### config.mk
export PLATFORM = asap7
export DESIGN_NAME = butterfly_result_serializer_flat
export DESIGN_NICKNAME = d
export VERILOG_FILES = /design/src/rtl/butterfly_result_serializer_pkg.sv /design/src/rtl/butterfly_result_serializer_if.sv /design/src/rtl/butterfly_result_serializer.sv /design/src/flat_wrapper.sv
export SDC_FILE = /design/constraint.sdc
export NUM_CORES = 1
export LEC_CHECK = 0
export ABC_AREA = 0
export BUFFER_PORTS_ARGS = -buffer_cell BUFx2_ASAP7_75t_R
export CORE_ASPECT_RATIO = 0.75
export CORE_MARGIN = 2.5
export CORE_UTILIZATION = 45
export CORNER = TC
export CTS_CLUSTER_DIAMETER = 5
export DETAILED_ROUTE_END_ITERATION = 8
export GPL_ROUTABILITY_DRIVEN = 0
export PLACE_DENSITY = 0.75
export SKIP_LAST_GASP = 1
export SLEW_MARGIN = 10
export SYNTH_ARGS = -nofsm -noshare
export SYNTH_HDL_FRONTEND = slang
export SYNTH_SLANG_ARGS = --single-unit
### constraint.sdc
# times in ps, capacitances in fF
create_clock -name clk -period 820 [get_ports clk]
set_input_delay 82 -clock clk [delete_from_list [all_inputs] [get_ports clk]]
set_output_delay 82 -clock clk [all_outputs]
set_load 0.5 [all_outputs]
### src/rtl/butterfly_result_serializer_pkg.sv
// Shared definitions for the butterfly harness serializers: FSM states,
// result-word ordering and the word-index width helper.
package butterfly_result_serializer_pkg;

  typedef enum logic {
    ST_IDLE = 1'b0,
    ST_SEND = 1'b1
  } state_e;

  // Word positions inside a packed result message, word 0 sent first.
  localparam int WORD_CR = 0;
  localparam int WORD_CC = 1;
  localparam int WORD_DR = 2;
  localparam int WORD_DC = 3;
  localparam int RESULT_WORDS = 4;

  // Index width for a frame of 'words' entries; never narrower than 1 bit.
  function automatic int idx_width(input int words);
    int w;
    w = 1;
    while ((32'sd1 << w) < words) begin
      w = w + 1;
    end
    return w;
  endfunction

endpackage

### src/rtl/butterfly_result_serializer_if.sv
// Wide-message receive channel plus narrow-word send channel.
interface butterfly_result_serializer_if
  import butterfly_result_serializer_pkg::*;
#(
  parameter int n = 32,
  parameter int m = RESULT_WORDS
) ();

  logic             recv_val;
  logic             recv_rdy;
  logic [m*n-1:0]   recv_msg;
  logic             send_val;
  logic             send_rdy;
  logic [n-1:0]     send_msg;
  logic             send_last;

  // Environment side: offers wide messages, consumes words.
  modport master (
    output recv_val,
    output recv_msg,
    input  recv_rdy,
    input  send_val,
    input  send_msg,
    input  send_last,
    output send_rdy
  );

  // Serializer side.
  modport slave (
    input  recv_val,
    input  recv_msg,
    output recv_rdy,
    output send_val,
    output send_msg,
    output send_last,
    input  send_rdy
  );

endinterface

### src/rtl/butterfly_result_serializer.sv
// Splits one packed m-word result message into an n-bit word stream, MS word
// first, with a last-word flag and zero-bubble hand-over between frames.
module butterfly_result_serializer
  import butterfly_result_serializer_pkg::*;
#(
  parameter int n = 32,
  parameter int m = RESULT_WORDS
) (
  input  logic                          clk,
  input  logic                          reset,
  butterfly_result_serializer_if.slave  bus
);

  localparam int            IW       = idx_width(m);
  localparam logic [IW-1:0] LAST_IDX = IW'(m - 1);

  state_e          state_q, state_d;
  logic [IW-1:0]   idx_q, idx_d;
  logic [m*n-1:0]  buf_q, buf_d;
  logic [n-1:0]    words_s [m];
  logic            send_val_s;
  logic            send_last_s;
  logic            send_fire_s;
  logic            last_s;
  logic            recv_rdy_s;
  logic            recv_fire_s;

  // View the holding register as an array with word 0 at the top slice.
  always_comb begin
    for (int k = 0; k < m; k++) begin
      words_s[k] = buf_q[(m - 1 - k) * n +: n];
    end
  end

  // Handshake decode; recv_rdy is the only path fed by an input (send_rdy).
  always_comb begin
    send_val_s  = (state_q == ST_SEND);
    last_s      = (idx_q == LAST_IDX);
    send_last_s = send_val_s && last_s;
    send_fire_s = send_val_s && bus.send_rdy;
    recv_rdy_s  = (state_q == ST_IDLE) || (send_fire_s && last_s);
    recv_fire_s = bus.recv_val && recv_rdy_s;
  end

  assign bus.send_val  = send_val_s;
  assign bus.send_last = send_last_s;
  assign bus.send_msg  = words_s[idx_q];
  assign bus.recv_rdy  = recv_rdy_s;

  // Next-state: load on accept, advance on each sent word, reload on the last.
  always_comb begin
    state_d = state_q;
    idx_d   = idx_q;
    buf_d   = buf_q;
    case (state_q)
      ST_IDLE: begin
        if (recv_fire_s) begin
          buf_d   = bus.recv_msg;
          idx_d   = {IW{1'b0}};
          state_d = ST_SEND;
        end else begin
          state_d = ST_IDLE;
        end
      end
      ST_SEND: begin
        if (send_fire_s) begin
          if (!last_s) begin
            idx_d = idx_q + IW'(1);
          end else if (recv_fire_s) begin
            buf_d   = bus.recv_msg;
            idx_d   = {IW{1'b0}};
            state_d = ST_SEND;
          end else begin
            idx_d   = {IW{1'b0}};
            state_d = ST_IDLE;
          end
        end else begin
          state_d = ST_SEND;
        end
      end
      default: begin
        state_d = ST_IDLE;
        idx_d   = {IW{1'b0}};
      end
    endcase
  end

  // State, index and holding register.
  always_ff @(posedge clk or posedge reset) begin
    if (reset) begin
      state_q <= ST_IDLE;
      idx_q   <= {IW{1'b0}};
      buf_q   <= {(m * n){1'b0}};
    end else begin
      state_q <= state_d;
      idx_q   <= idx_d;
      buf_q   <= buf_d;
    end
  end

endmodule

### src/flat_wrapper.sv
// flat-port wrapper written by rule: the top's interface ports become plain ports
module butterfly_result_serializer_flat import butterfly_result_serializer_pkg::*;
#(
  parameter int n = 32,
  parameter int m = RESULT_WORDS
)
  (clk, reset, bus_recv_val, bus_recv_msg, bus_recv_rdy, bus_send_val, bus_send_msg, bus_send_last, bus_send_rdy);
  butterfly_result_serializer_if #(.n(n), .m(m)) bus_i ();
  input  logic clk;
  input  logic reset;
  input wire logic [$bits(bus_i.recv_val)-1:0] bus_recv_val;
  input wire logic [$bits(bus_i.recv_msg)-1:0] bus_recv_msg;
  output wire logic [$bits(bus_i.recv_rdy)-1:0] bus_recv_rdy;
  output wire logic [$bits(bus_i.send_val)-1:0] bus_send_val;
  output wire logic [$bits(bus_i.send_msg)-1:0] bus_send_msg;
  output wire logic [$bits(bus_i.send_last)-1:0] bus_send_last;
  input wire logic [$bits(bus_i.send_rdy)-1:0] bus_send_rdy;
  assign bus_i.recv_val = bus_recv_val;
  assign bus_i.recv_msg = bus_recv_msg;
  assign bus_recv_rdy = bus_i.recv_rdy;
  assign bus_send_val = bus_i.send_val;
  assign bus_send_msg = bus_i.send_msg;
  assign bus_send_last = bus_i.send_last;
  assign bus_i.send_rdy = bus_send_rdy;
  butterfly_result_serializer #(.n(n), .m(m)) u_core (.clk(clk), .reset(reset), .bus(bus_i));
endmodule
* Yosys cells after proc, flatten, opt, wreduce, memory -nomap -nowiden
Cells that the tools add are included.
** Operators by class
- Add/sub/neg operators :: 1
- Magnitude comparators :: 1
- Eq/ne operators :: 4
- Muxes and demuxes :: 15
- Bitwise logic cells :: 2
- Reductions and logical operators :: 7
** Operators by type and width (count)
- 2-to-1 mux 128 bit :: 3
- case mux 128 bit (2 select lines) :: 1
- binary-select mux 32 bit (select 2 bit) :: 1
- 2-to-1 mux 32 bit :: 2
- 2-to-1 mux 2 bit :: 3
- logical AND 1 bit :: 4
- inequality test 2 bit, second input constant :: 2
- case mux 2 bit (2 select lines) :: 1
- AND reduction 2 bit :: 2
- greater-or-equal comparator 3 bit, second input constant :: 1
- 2-to-1 mux 1 bit :: 3
- NOT 2 -> 3 bit :: 1
- adder 2 x 1 -> 2 bit, second input constant :: 1
- == test 2 bit, second input constant :: 1
- inequality test 2 x 1 -> 1 bit, second input constant :: 1
- case mux 1 bit (2 select lines) :: 1
- logical OR 1 bit :: 1
- NOT 1 bit :: 1
** Storage, ports and cells
- Bits in registers :: 131
- Input bits :: 132
- Output and inout port bits :: 35
- Word-level logic and storage cells :: 33

* Depth between registers and ports, before layout
Gate-level depths: netlist (run 1).
- Depth after elaboration :: 8
- Mapped depth :: 6
- Depth with buffers taken out :: 3

* Worst setup path after synthesis (run 1)
OpenSTA, ideal clock, no wires.
- Path type :: register -> output
- Start :: register u_core.idx_q[1]
- End :: output bus_send_msg[12]
- Data arrival time :: 199.7 ps
- Path slack :: 538.3 ps
- Cell stages (with the launch flop) :: 5
- Cells stage by stage :: DFFASRHQNx1 -> INVx1 -> BUFx2 -> OA211x2 -> AO21x1
** On the way
- Longest elaborated chain between the ends :: 4
** RTL lines
- start: declaration :: RTL line butterfly_result_serializer.sv:18 : logic [IW-1:0] idx_q, idx_d;
- start signal: assignment :: RTL line butterfly_result_serializer.sv:92 : idx_q <= {IW{1'b0}};
- start signal: assignment :: RTL line butterfly_result_serializer.sv:96 : idx_q <= idx_d;
- NOT 2 -> 3 bit (not written as such) :: RTL line butterfly_result_serializer.sv:47 : assign bus.send_msg = words_s[idx_q];
- binary-select mux 32 bit (select 2 bit) :: RTL line butterfly_result_serializer.sv:47
- 2-to-1 mux 32 bit (not written as such) (2 in series) :: RTL line butterfly_result_serializer.sv:47
- end: declaration :: RTL line flat_wrapper.sv:15 : output wire logic [$bits(bus_i.send_msg)-1:0] bus_send_msg;
No other way between the ends. The select of a mux whose other input is x is not followed.

* Final worst setup path (run 1)
- Start :: register u_core.idx_q[0]
- End :: output bus_send_msg[1]
The elaborated chain is that of the path after synthesis.

==> flow_summary.ini, run 1 <==
[status]
status = finished, violations left
violations = slew limit

[floorplanning]
die_h_um = 18.61
initial_core_util = 0.4643
boundaryPins = 167
rows = 49
coreArea_um2 = 239.3
die_area_um2 = 430.7
dieWidth_um = 23.15

[grt]
grt.m4_usage = 0.04114
top_usage_layer = M2
grt_overflow = 0
grt_util_all_layers = 0.08318
grtUsagem3 = 0.1507
grt_pass1_vias = 7873
grt_pass1_wl_um = 4486
m2_usage = 0.1804
grt_max_degree = 133

[worst_setup_path]
crit_end = bus_send_msg[1]
crit_fanout = 130
r2r_end = u_core.buf_q[26]
cp.arrival_ps = 488
rr_worst_depth = 5
crit_start = u_core.idx_q[0]
startpoint_type = flop
end_kind = output pin
r2r_slack_ps = 342
reg2reg_from = u_core.idx_q[1]
crit_type = reg2out
cp.required_ps = 738

[cts]
cts_max_level = 4
clock_sinks = 131
insertion_delay_ps = 84
postCtsSetupRepairBufs = 0
post_cts_resized = 0
cts_tree = done
clockBufferDepth = 2
clkTransAtPathRegs_ps = 15
numCtsBuffers = 17
cts_hold_buf = 0
cts_root_buf = BUFx4

[cells_and_area]
syn_to_final_growth_pct = 17.21
diodes = 0
utilization = 0.5443
fin_nets = 1150
drive_gt1_frac = 0.3605

[timing]
final.setup.tns_ps = 0
tightest_slew_ps = 442.1
rsz0062_at_grt = false
timing.final.crit_share = 0.6946
slew-limit-headroom = -0.3815
max_freq_ghz = 1.756
fin_skew_ps = 4.510
finalHoldViolCount = 0
finalSetupViolCount = 0
slew_viol_final = 75
min_period_ps = 569.5

[logic_synthesis]
synth_xor_area_frac = 0.001443
ys_seq_area_frac = 0.4469
ys_ff_latch = 131
synthSimpleGateAreaFrac = 0.05642
synth_area_um2 = 111.1
netlist-cell-type-count = 20
synth_compound_area_frac = 0.3742
syn_area_per_cell_um2 = 0.1416
synth_area_leaders = DFFASRHQNx1, AO221x1, OA21x2
yosysWarnings = 1
syn_inst = 785
synth.largest_area_cell = DFFASRHQNx1
synth_top_area_share = 0.4469
synth-adder-area-share = 0
synth_comb_area_leader = compound AO/OA/AOI/OAI gates

[route]
postRouteAntennaNets = 0
routed_via_density = 7.880
wl_m4_um = 570
drc = 0
m2_length_um = 906
wl_per_cell_um = 2.710
vias = 8881
first_pass_iters = 6
drtIter0Drc = 560
m3_length_um = 1358
wl_um = 3054

[worst_hold_path]
hp-class = in2async

[job]
max_cap_violations = 0

[pwr]
ir_drop_uv = 3425
p_per_area_mw_per_mm2 = 9335
p_leak_nw = 80.37

[placement]
port_buffers = 166
dp_hpwl_um = 1999
==> registers in the layout (all words and copies together) (netlist names) <==
register / cells
u_core.idx_q: 2
u_core.buf_q: 128
u_core.bus.send_val: 1
==> kinds of logic (layout without fill, tap and decap cells) <==
kind of cell / after synthesis / in the layout
DFF: 131 / 131
AOI/OAI and AO/OA: 357 / 357
xor gates and xnor gates: 1 / 1
buffers and inverters: 224 / 338
and+or+nand+nor: 71 / 71
other: 1 / 131
==> through the flow <==
stage	setup WS (ps)	power, mW	cell area [um^2]	hold slack [ps]	cells
2_1_floorplan	385.0	0.9235	116.8	83.75	915
3_3_place_gp	349.2	1.014	125.1	85.16	1097
3_5_place_dp	349.6	1.019	125.1	85.46	1097
4_1_cts	310.4	1.216	130.3	16.46	1127
5_1_grt	288.3	1.257	130.3	6.948	1127
6_report	250.5	1.216	130.3	13.79	1127
==> worst min-delay path by stage <==
stage,startpoint,endpoint,slack (ps),depth (start not counted)
finish,reset,u_core.buf_q[97],14,2
global route,reset,u_core.buf_q[97],7,2
CTS,bus_recv_msg[46],u_core.buf_q[46],16,2
detailed placement,u_core.buf_q[18],u_core.buf_q[18],85,3
global placement,u_core.buf_q[121],u_core.buf_q[121],85,3
floorplan,u_core.buf_q[0],u_core.buf_q[0],84,3
==> routing by layer <==
metal,up-vias,share of wire
M6,0,0.0013
M1,3123,-
M2,4578,0.30
M3,1022,0.44
M7,-,0
M4,152,0.19
M5,6,0.070
==> final cells by class <==
type                    instances  area (um^2)
inverters                     133        5.861
tie cells                     131        5.730
multi-input cells             429        48.01
clock inverters                 2       0.1458
fillers                      1350        109.1
repair buffers                175        13.02
well taps                      98        2.858
clock buffers                  28        4.972
flip-flops and latches        131        49.66
==> report_power, final <==
group	total (mW)	switching (mW)	internal (mW)	leakage [nW]
Combinational	0.629	0.284	0.344	48.4
Sequential	0.391	0.0522	0.339	24.6
Clock	0.196	0.0738	0.122	7.33
Total	1.22	0.411	0.805	80.4
==> cells in the mapped netlist <==
cell type / instances
AND2x2: 3
BUFx12f: 1
OA211x2: 32
DFFASRHQNx1: 131
AO32x1: 1
AO221x1: 128
BUFx6f: 3
BUFx2: 55
NOR2x2: 1
AND3x1: 1
NAND2x1: 34
XNOR2x2: 1
OA21x2: 128
AOI22x1: 1
NOR2x1: 32
TIEHIx1: 1
BUFx3: 29
BUFx4f: 3
INVx1: 133
AO21x1: 67
==> placed cells by master (no fill, tap or decap), drive strengths merged <==
cell type  Yosys  routed
AND2           3       3
AND3           1       1
AO21          67      67
AO221        128     128
AO32           1       1
AOI22          1       1
BUF           91     203
DFFASRHQN    131     131
INV          133     135
NAND2         34      34
NOR2          33      33
OA21         128     128
OA211         32      32
TIEHI          1     131
XNOR2          1       1
==> critical path, stage by stage, from the launching register on <==
cell         delay [ps]
DFFASRHQNx1          74
BUFx6f               54
NAND2x1              70
OA211x2              38
AO21x1               19
BUFx2                18
No activity file was read; power rests on OpenSTA's default activity.
==> run 2, diff against run 1 <==
==> constraint.sdc (replaced) <==
# times in ps, capacitances in fF
create_clock -name clk -period 525 [get_ports clk]
set_input_delay 52.5 -clock clk [delete_from_list [all_inputs] [get_ports clk]]
set_output_delay 52.5 -clock clk [all_outputs]
set_load 0.5 [all_outputs]
==> flow_summary.ini, run 2 (synthesis results as in run 1) <==
[status]
status = finished, final reports clean

[floorplanning]
dieWidth_um = 23.15
die_h_um = 18.61
coreArea_um2 = 239.3
rows = 49
initial_core_util = 0.4643
boundaryPins = 167
die_area_um2 = 430.7

[grt]
grt_util_all_layers = 0.08685
grt_max_degree = 132
grt_pass1_wl_um = 4764
grt_overflow = 0
grt_pass1_vias = 8344

[cts]
cts_max_level = 4
insertion_delay_ps = 83
post_cts_resized = 0
cts_root_buf = BUFx4
clkTransAtPathRegs_ps = 16
clock_sinks = 131
numCtsBuffers = 17
clockBufferDepth = 2
cts_tree = done

[pwr]
netSwitchingPower_mw = 0.6670
combPwrFrac = 0.524
power_frac_seq = 0.320
power_frac_clock = 0.157
switching_share = 0.3482
p_per_area_mw_per_mm2 = 13680
cellInternalPower_mw = 1.248
ir_drop_uv = 6751
p_leak_nw = 89.79

[timing]
tightest_slew_ps = 222.9
slew_viol_final = 0
rsz0062_at_grt = false
slew-limit-headroom = 0.3034
max_freq_ghz = 2.250
finalHoldViolCount = 0
timing.final.crit_share = 0.8464
fin_ws_ps = 80.63
min_period_ps = 444.4
finalSetupViolCount = 0
fin_skew_ps = 5.191
final.setup.tns_ps = 0

[worst_setup_path]
r2r_slack_ps = 184
startpoint_type = flop
crit_type = reg2out
end_kind = output pin
crit_start = u_core.idx_q[1]
crit_fanout = 34
crit_end = bus_send_msg[1]
r2r_end = u_core.buf_q[33]
cp.arrival_ps = 392
reg2reg_from = u_core.bus.send_val
cp.required_ps = 473
rr_worst_depth = 3

[route]
wl_m4_um = 608
vias = 9616
m3_length_um = 1479
wl_um = 3216
m2_length_um = 953
drc = 0
postRouteAntennaNets = 0
wl_per_cell_um = 2.552
routed_via_density = 7.632
drtIter0Drc = 555
first_pass_iters = 5

[cells_and_area]
mostFrequentLayoutCells = BUFx2, INVx1, DFFASRHQNx1, TIEHIx1
syn_to_final_growth_pct = 25.96
fill_cells = 1265
final_common_cell = BUFx2
drive_gt1_frac = 0.4337
fin_nets = 1281
diodes = 0
regMostFlops = u_core.buf_q
largest_reg_flops = 128

[job]
max_cap_violations = 0

[placement]
post-place-ws_ps = 180.5
port_buffers = 166
dp_hpwl_um = 2066

[worst_hold_path]
hp-class = in2reg
-- run 2: cell count changes in the layout (fill, tap and decap cells not counted) --
| cell | before | now |
|---|---|---|
| BUFx2 | 169 | 295 |
| INVx4 | 1 | 6 |
| BUFx6f | 2 | 5 |
| BUFx8 | 4 | 1 |
| INVx5 | 0 | 2 |
| BUFx3 | 8 | 7 |
| INVx3 | 2 | 3 |
-- run 2: stage by stage --
stage / instance area (um^2) / util / hold slack, ps / power [mW] / std cells
3_5_place_dp: 125.5 / 0.5243 / 79.85 / 1.595 / 1099
3_3_place_gp: 125.5 / 0.5243 / 79.72 / 1.592 / 1099
4_1_cts: 140.0 / 0.5849 / 2.672 / 1.914 / 1260
6_report: 140.0 / 0.5849 / 5.542 / 1.916 / 1260
2_1_floorplan: 116.8 / - / 63.17 / 1.442 / 915
5_1_grt: 140.0 / 0.5849 / 1.219 / 1.982 / 1260
-- run 2: repair_timing --
| item | 4_1_cts | 5_1_grt |
|---|---|---|
| hold buffers | 129 | 0 |
| endpoints found under the hold margin | 129 | 0 |
| endpoints found under the setup margin | 0 | 0 |
| setup buffers | 0 | 0 |
-- run 2: metal layers --
metal	vias up	share of wire	GRT usage
M3	1155	0.46	0.1627
M6	0	0.0016	0.001266
M1	3387	-	-
M7	-	0	0
M2	4934	0.30	0.1921
M5	2	0.053	0.03063
M4	138	0.19	0.04061
-- run 2: how the worst min path moves through the flow --
stage / from / cells after the start / slack (ps) / to
2_1_floorplan: bus_recv_msg[0] / 1 / 63 / u_core.buf_q[0]
3_3_place_gp: bus_recv_msg[75] / 2 / 80 / u_core.buf_q[75]
3_5_place_dp: bus_recv_msg[16] / 2 / 80 / u_core.buf_q[16]
4_1_cts: bus_send_rdy / 3 / 3 / u_core.bus.send_val
5_1_grt: bus_send_rdy / 3 / 1 / u_core.bus.send_val
6_report: bus_send_rdy / 3 / 6 / u_core.bus.send_val
-- run 2: critical path, cell delays in order, from the launching register on --
cell and delay (ps):
DFFASRHQNx1 77, INVx1 85, OA211x2 86, AO21x1 25, BUFx2 21
-- run 2: final cells by class --
cell class / count / area [um^2] / share of cell area
flip-flops and latches: 131 / 49.66 / 0.3548
clock inverters: 10 / 0.8602 / 0.006145
clock buffers: 22 / 4.228 / 0.03021
repair buffers: 306 / 22.77 / 0.1627
multi-input cells: 429 / 48.01 / 0.3430
well taps: 98 / 2.858 / 0.02041
tie cells: 131 / 5.730 / 0.04093
inverters: 133 / 5.861 / 0.04187
-- run 2: power groups by stage --
stage	clock (mW)	combinational (mW)	sequential [mW]
after floorplan	0	0.836	0.607
after global placement	0	0.976	0.616
after detailed placement	0	0.977	0.618
after CTS	0.303	0.998	0.612
after global routing	0.314	1.05	0.619
final	0.300	1.00	0.612
